### src/rtl/led_scan_scheduler.sv
// LED matrix refresh scheduler: visits each drawing source in turn, snapshots
// its pixel list, holds every enabled pixel on LEDout for a fixed number of
// prescaler ticks, blanks between sources and flags the start of each frame.
module led_scan_scheduler #(
    parameter int          NUM_SRC         = 4,
    parameter int          MAX_PIX         = 4,
    parameter logic [21:0] PRESCALER_VALUE = 22'd2000,
    parameter int          DWELL_TICKS     = 4,
    parameter int          BLANK_TICKS     = 1
) (
    input  logic                        CLK,
    input  logic                        RST,
    input  logic [NUM_SRC-1:0]          SRC_REQ,
    input  logic [NUM_SRC*MAX_PIX*10-1:0] SRC_PIX,
    input  logic [NUM_SRC*MAX_PIX-1:0]  SRC_MASK,
    output logic [9:0]                  LEDout,
    output logic [NUM_SRC-1:0]          SRC_ACK,
    output logic [2:0]                  CUR_SRC,
    output logic                        FRAME_START,
    output logic                        BUSY
);

    localparam logic [1:0] ST_LOAD    = 2'd0;
    localparam logic [1:0] ST_SHOW    = 2'd1;
    localparam logic [1:0] ST_BLANK   = 2'd2;
    localparam logic [1:0] ST_ADVANCE = 2'd3;

    localparam logic [7:0] DWELL_LAST = 8'(DWELL_TICKS);
    localparam logic [7:0] BLANK_LAST = 8'(BLANK_TICKS);
    localparam logic [2:0] LAST_SRC   = 3'(NUM_SRC - 1);

    logic [21:0]             presc_q, presc_d;
    logic                    tick;
    logic [1:0]              state_q, state_d;
    logic [2:0]              src_q, src_d;
    logic [2:0]              pix_q, pix_d;
    logic [7:0]              cnt_q, cnt_d;
    logic [MAX_PIX*10-1:0]   snap_pix_q, snap_pix_d;
    logic [MAX_PIX-1:0]      snap_mask_q, snap_mask_d;
    logic [NUM_SRC-1:0]      ack_q, ack_d;
    logic                    frame_q, frame_d;

    logic                    cur_req;
    logic [MAX_PIX-1:0]      cur_mask;
    logic [MAX_PIX*10-1:0]   cur_words;
    logic [2:0]              first_idx;
    logic                    first_found;
    logic [2:0]              next_idx;
    logic                    next_found;
    logic [9:0]              shown_word;

    // Free-running tick generator, independent of the scan state
    assign tick    = (presc_q == PRESCALER_VALUE);
    assign presc_d = tick ? '0 : presc_q + 22'd1;

    // Select the request, mask and pixel words of the source being visited
    always_comb begin
        cur_req   = 1'b0;
        cur_mask  = '0;
        cur_words = '0;
        for (int unsigned i = 0; i < NUM_SRC; i++) begin
            if (src_q == 3'(i)) begin
                cur_req   = SRC_REQ[i];
                cur_mask  = SRC_MASK[i*MAX_PIX +: MAX_PIX];
                cur_words = SRC_PIX[i*MAX_PIX*10 +: MAX_PIX*10];
            end
        end
    end

    // Lowest enabled slot of the live mask and next enabled slot above pix_q
    // in the snapshot; masked-off slots are skipped without costing time
    always_comb begin
        first_idx   = '0;
        first_found = 1'b0;
        next_idx    = '0;
        next_found  = 1'b0;
        for (int unsigned k = 0; k < MAX_PIX; k++) begin
            if (cur_mask[k] && !first_found) begin
                first_idx   = 3'(k);
                first_found = 1'b1;
            end
            if (snap_mask_q[k] && (3'(k) > pix_q) && !next_found) begin
                next_idx   = 3'(k);
                next_found = 1'b1;
            end
        end
    end

    // Word currently selected from the snapshot
    always_comb begin
        shown_word = '0;
        for (int unsigned k = 0; k < MAX_PIX; k++) begin
            if (pix_q == 3'(k)) begin
                shown_word = snap_pix_q[k*10 +: 10];
            end
        end
    end

    // Scan sequencing: LOAD -> SHOW -> BLANK -> ADVANCE -> LOAD
    always_comb begin
        state_d     = state_q;
        src_d       = src_q;
        pix_d       = pix_q;
        cnt_d       = cnt_q;
        snap_pix_d  = snap_pix_q;
        snap_mask_d = snap_mask_q;
        ack_d       = '0;
        frame_d     = 1'b0;
        case (state_q)
            ST_LOAD: begin
                if (cur_req && first_found) begin
                    snap_pix_d  = cur_words;
                    snap_mask_d = cur_mask;
                    ack_d       = {{(NUM_SRC-1){1'b0}}, 1'b1} << src_q;
                    pix_d       = first_idx;
                    cnt_d       = '0;
                    state_d     = ST_SHOW;
                end else begin
                    state_d = ST_ADVANCE;
                end
            end
            ST_SHOW: begin
                if (tick) begin
                    if (cnt_q + 8'd1 == DWELL_LAST) begin
                        cnt_d = '0;
                        if (next_found) begin
                            pix_d = next_idx;
                        end else if (BLANK_TICKS == 0) begin
                            state_d = ST_ADVANCE;
                        end else begin
                            state_d = ST_BLANK;
                        end
                    end else begin
                        cnt_d = cnt_q + 8'd1;
                    end
                end
            end
            ST_BLANK: begin
                if (tick) begin
                    if (cnt_q + 8'd1 == BLANK_LAST) begin
                        cnt_d   = '0;
                        state_d = ST_ADVANCE;
                    end else begin
                        cnt_d = cnt_q + 8'd1;
                    end
                end
            end
            default: begin
                if (src_q == LAST_SRC) begin
                    src_d   = '0;
                    frame_d = 1'b1;
                end else begin
                    src_d = src_q + 3'd1;
                end
                state_d = ST_LOAD;
            end
        endcase
    end

    // State and snapshot registers
    always_ff @(posedge CLK or posedge RST) begin
        if (RST) begin
            presc_q     <= '0;
            state_q     <= ST_LOAD;
            src_q       <= '0;
            pix_q       <= '0;
            cnt_q       <= '0;
            snap_pix_q  <= '0;
            snap_mask_q <= '0;
            ack_q       <= '0;
            frame_q     <= 1'b0;
        end else begin
            presc_q     <= presc_d;
            state_q     <= state_d;
            src_q       <= src_d;
            pix_q       <= pix_d;
            cnt_q       <= cnt_d;
            snap_pix_q  <= snap_pix_d;
            snap_mask_q <= snap_mask_d;
            ack_q       <= ack_d;
            frame_q     <= frame_d;
        end
    end

    // LEDout follows the state register, so reset darkens it immediately
    assign LEDout      = (state_q == ST_SHOW) ? shown_word : '0;
    assign SRC_ACK     = ack_q;
    assign CUR_SRC     = src_q;
    assign FRAME_START = frame_q;
    assign BUSY        = (state_q == ST_SHOW) || (state_q == ST_BLANK);

endmodule
### config.mk
export PLATFORM = asap7
export DESIGN_NAME = led_scan_scheduler
export DESIGN_NICKNAME = d
export VERILOG_FILES = /design/src/rtl/led_scan_scheduler.sv
export SDC_FILE = /design/constraint.sdc
export NUM_CORES = 1
export LEC_CHECK = 0
export ABC_AREA = 1
export ABC_CLOCK_PERIOD_IN_PS = 530
export BUFFER_PORTS_ARGS = -buffer_cell BUFx2_ASAP7_75t_R
export CAP_MARGIN = 5
export CORE_MARGIN = 1.5
export CORE_UTILIZATION = 48
export CORNER = WC
export CTS_CLUSTER_DIAMETER = 15
export DETAILED_ROUTE_END_ITERATION = 7
export PLACE_DENSITY = 0.87
export REMOVE_ABC_BUFFERS = 1
export SETUP_SLACK_MARGIN = 10.0
export SKIP_LAST_GASP = 1
export SYNTH_ARGS = -nofsm -noshare
export SYNTH_HDL_FRONTEND = slang
export SYNTH_SLANG_ARGS = --single-unit
### constraint.sdc
# times in ps, capacitances in fF
create_clock -name CLK -period 530 [get_ports CLK]
set_input_delay 106 -clock CLK [delete_from_list [all_inputs] [get_ports CLK]]
set_output_delay 106 -clock CLK [all_outputs]
set_load 10 [all_outputs]
==> results of run 1 <==
==> path summary, 6_finish.rpt <==
kind | cells past startpoint | end | startpoint | slack [ps]
setup / recovery | 7 | LEDout[8] | pix_q[1] | -15
min in group CLK | 3 | snap_pix_q[37] | SRC_PIX[157] | 69
setup reg to reg | 12 | pix_q[1] | CUR_SRC[2] | 3
hold reg to reg | 1 | snap_mask_q[1] | snap_mask_q[1] | 85
max in group asynchronous | 3 | snap_pix_q[4] | RST | 336
hold / removal | 2 | presc_q[3] | RST | 50
==> state kept, by name, summed over array words and instances, names as in the netlist <==
signal / cells
snap_mask_q: 3
presc_q: 22
CUR_SRC: 3
pix_q: 2
state_q: 2
snap_pix_q: 40
FRAME_START: 1
SRC_ACK: 4
cnt_q: 8
==> Yosys cell counts (all sizes together) <==
cell       instances  area, sq um
OA211              6        0.700
NAND2             32         2.86
XNOR2              2        0.321
AND2              18         1.57
OAI22              2        0.292
BUF               36         3.02
NOR2              77         7.03
OA22               5        0.729
AO21              49         4.29
DFFASRHQN         85         32.2
OR2                5        0.437
AOI21             15         1.75
TIEHI              1       0.0437
AND3              13         1.14
AO22              44         5.80
NOR3               3        0.481
NAND3              6        0.962
AND4               5        0.510
INV               65         2.95
XOR2              17         2.73
OA21              12         1.22
OAI21             25         2.92
AOI22              3        0.437
AO221             43         6.27
OR3               14         1.22
==> layer usage <==
layer,up-vias,track usage,wire length (um)
M1,2627,-,-
M2,3644,0.187,660
M3,530,0.185,993
M4,100,0.0606,357
M5,0,0.0355,113
M6,0,0,0
M7,-,0,0
==> timing repair <==
item,in CTS,in global routing
pin swaps,4,8
endpoints found under the setup margin,55,51
gates resized for setup,55,24
setup buffers,12,14
gates cloned,0,3
hold buffers,0,0
==> area by class of cell <==
cell class / instances / area, sq um / area share
tap: 94 / 2.74 / 0.0249
timing repair buffer: 274 / 22.3 / 0.202
clock inverter: 2 / 0.175 / 0.00159
tie: 85 / 3.72 / 0.0337
clock buffer: 14 / 1.62 / 0.0147
inverter: 65 / 3.11 / 0.0282
sequential: 85 / 32.2 / 0.292
multi-input combinational: 396 / 44.4 / 0.402
==> stage by stage <==
stage / std cells / total power, W / hold WS, ps
floorplan: 631 / 0.000126 / 78.8
global placement: 970 / 0.000145 / 81.9
detailed placement: 970 / 0.000145 / 83.8
CTS: 998 / 0.000237 / 51.9
global route: 1015 / 0.000243 / 49.8
finish: 1015 / 0.000237 / 49.9
==> report_power, final <==
| part | switching, W | leakage [nW] | internal, W |
|---|---|---|---|
| sequential | 0 | 218 | 0.000108 |
| clock | 0.0000505 | 30.4 | 0.0000444 |
| combinational | 0.0000138 | 1140 | 0.0000195 |
| total | 0.0000642 | 1390 | 0.000171 |
==> kinds of logic after synthesis <==
group / Yosys count / synth area share
flip-flops: 85 / 0.393
XOR/XNOR: 19 / 0.0372
buffers and inverters: 101 / 0.0728
AND/OR/NAND/NOR: 173 / 0.198
other: 1 / 0.000534
AO/OA/AOI/OAI: 204 / 0.298
==> metrics.yaml, run 1 <==
outcome:
  run_status: "complete, but fails checks"
  failed_checks: "setup timing"
sta:
  timing.setup.tns_ps: -70.6
  final.setup.worst_slack_ps: -14.9
  rsz_0062_raised_after_global_routing: "true"
  post-route-period-util: 1.03
  worstMarginPinSlew_ps: 183
  hold_violations: 0
  timing.final.setup_violations: 9
  maxSlewViolCount: 0
  slew_headroom: 0.427
  clock-skew-final_ps: 5.55
  timing.fmax_ghz: 1.84
  layout_min_cycle_time_ps: 545
drt:
  num_vias: 6901
  drc_errors: 0
  drt_iter0_markers: 178
  detail_route.wirelength_um: 2120
  route.antenna.remaining_nets: 0
  post_drt_wl_per_cell_um: 2.09
  detailedRoute.firstPassIterationCount: 4
  route.detailed.vias_per_inst: 6.80
critical_path:
  worst_path_dominant_cell_family: "buffers and inverters"
  timing.critical_path.buf_inv: 4
  timing.critical_path.cells: "BUFx6f > NOR2x2 > INVx3 > BUFx4f > OA21x2 > AOI21x1 > BUFx6f"
  path_max_fanout: 7
  crit_path_end_kind: "output pin"
  arrival_ps: 439
  critical_path.slowest_cell: "DFFASRHQNx1_ASAP7_75t_R"
  crit_required_ps: 424
  cpPeakStageDelay_ps: 113
  path_class: "register to output pin"
  critPathMostFrequentCell: "BUFx6f_ASAP7_75t_R"
  worst_setup_path_start_kind: "register"
cells_and_area:
  post-route-cell-area_sq_um: 110
  most_used_cells_in_the_layout_excluding_fill_and_tap_cells: "241 x BUFx2_ASAP7_75t_R, 85 x DFFASRHQNx1_ASAP7_75t_R, 85 x TIEHIx1_ASAP7_75t_R"
  final_common_cell: "BUFx2_ASAP7_75t_R"
  fin_nets: 1098
  layout-drive-gt1-share: 0.416
  num-fill-cells: 758
  antenna_cells: 0
  final_core_utilization: 0.667
  area.growth.synth_to_final_pct: 34.6
grt:
  largest_net_degree_at_the_start_of_global_routing: 53
  globalRouteTotalUtil: 0.0950
  wire_length_of_the_first_global_routing_pass_um: 3200
  grt_pass1_vias: 6475
  globalRouteOverflowTotal: 0
cts:
  cts_buffers: 9
  clkSinkCount: 85
  cts.path.max_buffers: 2
  clkLatencyLatePin_ps: 94
  cts.clk_slew.worst_paths_ps: 38
  tritoncts_clock_tree: "done"
  cts-root-buf: "BUFx4_ASAP7_75t_R"
  ctsHtreeMaxLevel: 3
floorplanning:
  top_level_ports: 201
  fp-row-count: 47
  die_area_sq_um: 258
  floorplan.initialDensity: 0.496
  fp.dieW_um: 16.1
  floorplan.core_area_sq_um: 165
  die_height_um: 16.1
pwr:
  vdd.ir_drop.worst_mv: 1.00
  cellPowerDensity_nw_per_um2: 2150
  total_leakage_power_nw: 1390
synthesis:
  netlist_area_sq_um: 81.9
  synth.ff_latch_count: 85
  syn_avg_cell_area_sq_um: 0.140
  ys_seq_area_frac: 0.393
  ys_types: 32
  postSynthCellCount: 583
  yosysWarningCount: 1
place:
  placed_area_sq_um: 104
  dp.final_hpwl_um: 1680
  port_buffers: 200
  placement.setup.worst_slack_ps: -2.33
  place.gp.congestion: 0.557
hold_path:
  hold_path.class: "primary input to async pin"
run:
  max-cap-violations: 0
(Power assumes the default switching activity.)
==> run 2: changes to the inputs <==
--- a/config.mk
+++ b/config.mk
@@ -15,7 +15,6 @@
 export CTS_CLUSTER_DIAMETER = 15
 export DETAILED_ROUTE_END_ITERATION = 7
 export PLACE_DENSITY = 0.87
-export REMOVE_ABC_BUFFERS = 1
 export SETUP_SLACK_MARGIN = 10.0
 export SKIP_LAST_GASP = 1
 export SYNTH_ARGS = -nofsm -noshare
==> run 2 against run 1 <==
  * The run still ends with setup timing unresolved
  * Cell area up 1.5%
  * Critical path depth down 1
  * Die area unchanged
  * Worst hold slack worse by 2.6 ps
  * Core utilization up 0.98 points
  * Via count up 3.8%
  * Combinational power up 2%
  * Clock power up 0.4%
  * Flip-flop and latch count unchanged
  * Sequential share of layout area down 0.42 points
  * Worst setup slack worse by 20 ps
  * Clock skew up 0.64 ps
  * Largest cell class unchanged
==> metrics.yaml, run 2 (synthesized netlist as in run 1, its figures left out) <==
cts:
  cts_buffers: 9  # unchanged
  cts.clk_slew.worst_paths_ps: 38  # about the same
  cts.path.max_buffers: 2  # unchanged
  tritoncts_clock_tree: "done"
  clkSinkCount: 85  # unchanged
  ctsHoldBuffers: 0  # unchanged
  cts-root-buf: "BUFx4_ASAP7_75t_R"
  ctsHtreeMaxLevel: 3  # unchanged
  clkLatencyLatePin_ps: 95  # about the same
drt:
  drt_iter0_markers: 252  # +42%
  route.detailed.vias_per_inst: 7.09  # +4.2%
  detail_route.wirelength_um: 2250  # +5.7%
  detailedRoute.firstPassIterationCount: 4  # unchanged
  post_drt_wl_per_cell_um: 2.22  # +6.2%
  drc_errors: 0  # unchanged
  num_vias: 7165  # +3.8%
  route.antenna.remaining_nets: 0  # unchanged
sta:
  clock-skew-final_ps: 6.20  # +0.644 ps
  final.setup.worst_slack_ps: -35.4  # -20.5 ps
  whs_ps: 47.3  # -2.58 ps
  layout_min_cycle_time_ps: 565  # +20.5 ps
  hold_violations: 0  # unchanged
  slew_headroom: 0.366  # -0.0613
  timing.fmax_ghz: 1.77  # -3.6%
  maxSlewViolCount: 0  # unchanged
  timing.final.setup_violations: 18  # +9
  post-route-period-util: 1.07  # +0.0386
  worstMarginPinSlew_ps: 203  # +19.6 ps
  rsz_0062_raised_after_global_routing: "true"
critical_path:
  worst_setup_path_start_kind: "register"
  critical_path.slowest_cell: "DFFASRHQNx1_ASAP7_75t_R"
  critical_path.reg2reg.startpoint: "CUR_SRC[2]"
  arrival_ps: 459  # +20 ps
  startpoint: "pix_q[1]"
  path_max_fanout: 7  # unchanged
  worst_setup_path_end: "LEDout[5]"
  ff_to_ff_end: "snap_pix_q[24]"
  timing.critical_path.buf_inv: 3  # -1
  critical_path_cell_count: 6  # -1
  worst_path_dominant_cell_family: "flip-flops"
  cpPeakStageDelay_ps: 124  # +11 ps
  worst_r2r_path_cells: 9  # -3
  path_class: "register to output pin"
  r2r_slack_ps: -8  # -11 ps
  critPathMostFrequentCell: "BUFx6f_ASAP7_75t_R"
  crit_path_end_kind: "output pin"
  crit_required_ps: 424  # about the same
  timing.critical_path.cells: "INVx2 > BUFx6f > NAND2x2 > OAI22x1 > OA211x2 > BUFx6f"
floorplanning:
  fp.dieW_um: 16.1  # unchanged
  die_area_sq_um: 258  # unchanged
  die_height_um: 16.1  # unchanged
  fp-row-count: 47  # unchanged
  top_level_ports: 201  # unchanged
  floorplan.core_area_sq_um: 165  # unchanged
  floorplan.initialDensity: 0.496  # unchanged
pwr:
  seq_power_share: 0.452  # -0.002
  power.share.clock: 0.400  # about the same
  vdd.ir_drop.worst_mv: 0.938  # -6.6%
  cellPowerDensity_nw_per_um2: 2130  # -0.95%
  total_leakage_power_nw: 1430  # +2.7%
  cellInternalPower_w: 0.000173  # +0.63%
  sw_frac_of_total: 0.270  # -0.00107
  p_switching_w: 0.0000643  # +0.11%
  combPwrFrac: 0.148  # +0.003
cells_and_area:
  largest_registers: "snap_pix_q x40, presc_q x22, cnt_q x8"
  area.growth.synth_to_final_pct: 36.6
  layout-drive-gt1-share: 0.444  # +0.0280
  fin_nets: 1094  # -0.36%
  regMostFlops: "snap_pix_q"
  antenna_cells: 0  # unchanged
  final_core_utilization: 0.677  # +0.00980
  final_common_cell: "BUFx2_ASAP7_75t_R"
  post-route-cell-area_sq_um: 112  # +1.5%
  most_used_cells_in_the_layout_excluding_fill_and_tap_cells: "229 x BUFx2_ASAP7_75t_R, 85 x DFFASRHQNx1_ASAP7_75t_R, 85 x TIEHIx1_ASAP7_75t_R"
  largest_register_ffs: 40  # unchanged
place:
  port_buffers: 200  # unchanged
  placement.setup.worst_slack_ps: -5.53  # -3.20 ps
  place.gp.congestion: 0.587  # +5.3%
  dp.final_hpwl_um: 1660  # -1.4%
  placed_area_sq_um: 103  # -1.1%
grt:
  grt_pass1_vias: 6567  # +1.4%
  largest_net_degree_at_the_start_of_global_routing: 41  # -23%
  globalRouteTotalUtil: 0.0978  # +0.00280
  globalRouteOverflowTotal: 0  # unchanged
  wire_length_of_the_first_global_routing_pass_um: 3270  # +2.2%
outcome:
  failed_checks: "setup timing"
  run_status: "complete, but fails checks"
hold_path:
  hold_path.class: "primary input to async pin"
run:
  max-cap-violations: 0  # unchanged
==> run 2: worst min-delay path by stage <==
stage	start	endpoint	cells past startpoint
after floorplan	snap_mask_q[1]	snap_mask_q[1]	1
after global placement	snap_mask_q[3]	snap_mask_q[3]	1
after detailed placement	snap_mask_q[3]	snap_mask_q[3]	1
after CTS	RST	snap_pix_q[14]	2
after global routing	RST	snap_pix_q[14]	2
final	RST	snap_pix_q[14]	2
==> run 2: metal layers <==
| metal | part of all wire | global-route usage | routed length, um |
|---|---|---|---|
| M5 | 0.057 | 0.0383 | 127 |
| M7 | 0 | 0 | 0 |
| M3 | 0.48 | 0.193 | 1070 |
| M2 | 0.29 | 0.188 | 649 |
| M6 | 0 | 0 | 0 |
| M4 | 0.18 | 0.0621 | 398 |
==> run 2: area by class of cell <==
cell class / count / area (sq um)
clock buffer: 14 / 1.65
clock inverter: 2 / 0.160
fill: 700 / 53.3
inverter: 65 / 3.06
multi-input combinational: 397 / 46.1
sequential: 85 / 32.2
tap: 94 / 2.74
tie: 85 / 3.72
timing repair buffer: 269 / 22.1
==> run 2: stage by stage <==
step | TNS [ps] | std cells | power (W)
2_1_floorplan | -700 | 667 | 0.000126
3_3_place_gp | -1.68 | 958 | 0.000145
3_5_place_dp | -30.0 | 958 | 0.000145
4_1_cts | -223 | 992 | 0.000238
5_1_grt | -609 | 1011 | 0.000245
6_report | -301 | 1011 | 0.000238
==> run 2: power groups by stage <==
stage	Clock, W	Sequential, W	Combinational [W]
2_1_floorplan	0	0.000112	0.0000144
5_1_grt	0.000101	0.000108	0.0000367
3_5_place_dp	0	0.000111	0.0000341
6_report	0.0000953	0.000108	0.0000352
3_3_place_gp	0	0.000111	0.0000338
4_1_cts	0.0000954	0.000108	0.0000344
==> run 2: timing repair <==
action                                  CTS  global route
pin swaps                                10            16
cloned                                    7             4
endpoints found under the setup margin   65            64
resized for setup                        64            57
setup buffers                            11            16
==> run 3: changes to the inputs <==
--- a/config.mk
+++ b/config.mk
@@ -6,7 +6,7 @@
 export NUM_CORES = 1
 export LEC_CHECK = 0
 export ABC_AREA = 1
-export ABC_CLOCK_PERIOD_IN_PS = 530
+export ABC_CLOCK_PERIOD_IN_PS = 497
 export BUFFER_PORTS_ARGS = -buffer_cell BUFx2_ASAP7_75t_R
 export CAP_MARGIN = 5
 export CORE_MARGIN = 1.5
==> constraint.sdc (replaced) <==
# times in ps, capacitances in fF
create_clock -name CLK -period 497 [get_ports CLK]
set_input_delay 99.4 -clock CLK [delete_from_list [all_inputs] [get_ports CLK]]
set_output_delay 99.4 -clock CLK [all_outputs]
set_load 10 [all_outputs]
==> run 3 against run 2 <==
  * The flow still finishes with violations (setup timing)
  * Clock skew up 1.8 ps
  * Cell area grew 1.9%
  * Via count down 0.33%
  * Register-to-register slack worse by 32 ps
  * Sequential power rose by 6%
  * Combinational power is 8.5% higher
  * Wire length is 0.85% higher
  * Sequential share of layout area shrank 0.55 points
  * Largest power group unchanged
  * Highest routed layer unchanged
==> metrics.yaml, run 3 (synthesized netlist as in run 1, its figures left out) <==
sta:
  worstMarginPinSlew_ps: 185  # -17.5 ps
  timing.fmax_ghz: 1.82
  timing.final.setup_violations: 65  # +47
  rsz_0062_raised_after_global_routing: "true"
  hold_violations: 0  # unchanged
  layout_min_cycle_time_ps: 548
  slew_headroom: 0.420  # +0.0546
  clock-skew-final_ps: 7.96  # +1.77 ps
  final.setup.worst_slack_ps: -51.5  # -16.1 ps
  maxSlewViolCount: 0  # unchanged
  post-route-period-util: 1.10
drt:
  post_drt_wl_per_cell_um: 2.22  # -0.14%
  detail_route.wirelength_um: 2270  # +0.85%
  drc_errors: 0  # unchanged
  num_vias: 7141  # -0.33%
  detailedRoute.firstPassIterationCount: 4  # unchanged
  route.antenna.remaining_nets: 0  # unchanged
  drt_iter0_markers: 295  # +17%
  route.detailed.vias_per_inst: 6.99  # -1.3%
cells_and_area:
  regMostFlops: "snap_pix_q"
  antenna_cells: 0  # unchanged
  largest_registers: "snap_pix_q x40, presc_q x22, cnt_q x8"
  area.growth.synth_to_final_pct: 39.2
  fin_nets: 1105  # +1.0%
  layout-drive-gt1-share: 0.453  # +0.00924
  most_used_cells_in_the_layout_excluding_fill_and_tap_cells: "234 x BUFx2_ASAP7_75t_R, 85 x DFFASRHQNx1_ASAP7_75t_R, 85 x TIEHIx1_ASAP7_75t_R"
  post-route-cell-area_sq_um: 114  # +1.9%
  num-fill-cells: 738  # +5.4%
  final_common_cell: "BUFx2_ASAP7_75t_R"
  fin_cells: 1021  # +0.99%
  largest_register_ffs: 40  # unchanged
outcome:
  run_status: "complete, but fails checks"
  failed_checks: "setup timing"
cts:
  clkLatencyLatePin_ps: 95  # about the same
  ctsHtreeMaxLevel: 3  # unchanged
  cts.clk_slew.worst_paths_ps: 38  # about the same
  cts_buffers: 9  # unchanged
  cts.path.max_buffers: 2  # unchanged
  clkSinkCount: 85  # unchanged
  tritoncts_clock_tree: "done"
  cts-root-buf: "BUFx4_ASAP7_75t_R"
critical_path:
  path_class: "register to output pin"
  path_max_fanout: 5  # -2
  arrival_ps: 449  # -10 ps
  crit_required_ps: 398  # -26 ps
  crit_path_end_kind: "output pin"
  worst_setup_path_start_kind: "register"
floorplanning:
  fp.dieW_um: 16.1  # unchanged
  die_height_um: 16.1  # unchanged
  fp-row-count: 47  # unchanged
  die_area_sq_um: 258  # unchanged
  floorplan.core_area_sq_um: 165  # unchanged
  top_level_ports: 201  # unchanged
  floorplan.initialDensity: 0.496  # unchanged
place:
  dp.final_hpwl_um: 1710  # +3.3%
  placement.setup.worst_slack_ps: -39.4  # -33.8 ps
  placed_area_sq_um: 104  # +1.6%
  port_buffers: 200  # unchanged
  place.gp.congestion: 0.571  # -2.6%
  dpl.cell_count: 979  # +2.2%
pwr:
  design_power_total_w: 0.000256  # +7.6%
  vdd.ir_drop.worst_mv: 1.30  # +39%
  total_leakage_power_nw: 1520  # +6.5%
  cellPowerDensity_nw_per_um2: 2250  # +5.5%
grt:
  grt_pass1_vias: 6831  # +4.0%
  globalRouteTotalUtil: 0.102  # +0.00423
  wire_length_of_the_first_global_routing_pass_um: 3410  # +4.3%
  globalRouteOverflowTotal: 0  # unchanged
  largest_net_degree_at_the_start_of_global_routing: 59  # +44%
run:
  max-cap-violations: 0  # unchanged
hold_path:
  hold_path.class: "primary input to async pin"
[run 3: worst paths after layout]
path,endpoint,cells after the start,slack [ps],startpoint
setup reg to reg,snap_pix_q[10],11,-40,CUR_SRC[1]
hold reg to reg,snap_mask_q[1],1,80,snap_mask_q[1]
max in group asynchronous,snap_pix_q[14],3,314,RST
hold / removal,snap_pix_q[16],2,30,RST
min in group CLK,snap_pix_q[1],3,62,SRC_PIX[121]
setup / recovery,LEDout[6],5,-51,pix_q[1]
[run 3: metal layers]
metal | routed length, um | part of all wire | GRT usage
M2 | 633 | 0.28 | 0.194
M6 | 0 | 0 | 0
M3 | 1100 | 0.49 | 0.204
M5 | 123 | 0.054 | 0.0386
M4 | 408 | 0.18 | 0.0642
M7 | 0 | 0 | 0
[run 3: stage by stage]
| step | util | hold WS [ps] | TNS [ps] |
|---|---|---|---|
| floorplan | - | 78.8 | -2564 |
| global placement | 0.631 | 81.2 | -534 |
| detailed placement | 0.631 | 82.7 | -895 |
| CTS | 0.676 | 28.7 | -1235 |
| global route | 0.690 | 25.7 | -2481 |
| finish | 0.690 | 30.4 | -1680 |
[run 3: timing repair]
item                       CTS  global route
cloned                       6             1
hold buffers                 0             0
setup endpoints to repair   68            71
pin swaps                   20            11
resized for setup          114            34
setup buffers               11            14
[run 3: critical path, cell delays in order (launching register included)]
cell	delay, ps
DFFASRHQNx1_ASAP7_75t_R	127
INVx2_ASAP7_75t_R	51
NOR2x2_ASAP7_75t_R	32
AO221x1_ASAP7_75t_R	47
OA211x2_ASAP7_75t_R	58
BUFx6f_ASAP7_75t_R	38
[run 3: cell type report]
cell class / instances / area (sq um) / share of cell area
inverters: 65 / 3.11 / 0.0272
flip-flops and latches: 85 / 32.2 / 0.283
repair buffers: 281 / 24.2 / 0.212
well taps: 94 / 2.74 / 0.0240
clock inverters: 2 / 0.160 / 0.00141
clock buffers: 13 / 1.68 / 0.0147
multi-input cells: 396 / 46.2 / 0.405
tie cells: 85 / 3.72 / 0.0326
[run 3: power breakdown]
part / switching [W] / internal, W
Clock: 0.0000525 / 0.0000507
Combinational: 0.0000155 / 0.0000214
Sequential: 0 / 0.000115
Total: 0.0000680 / 0.000187
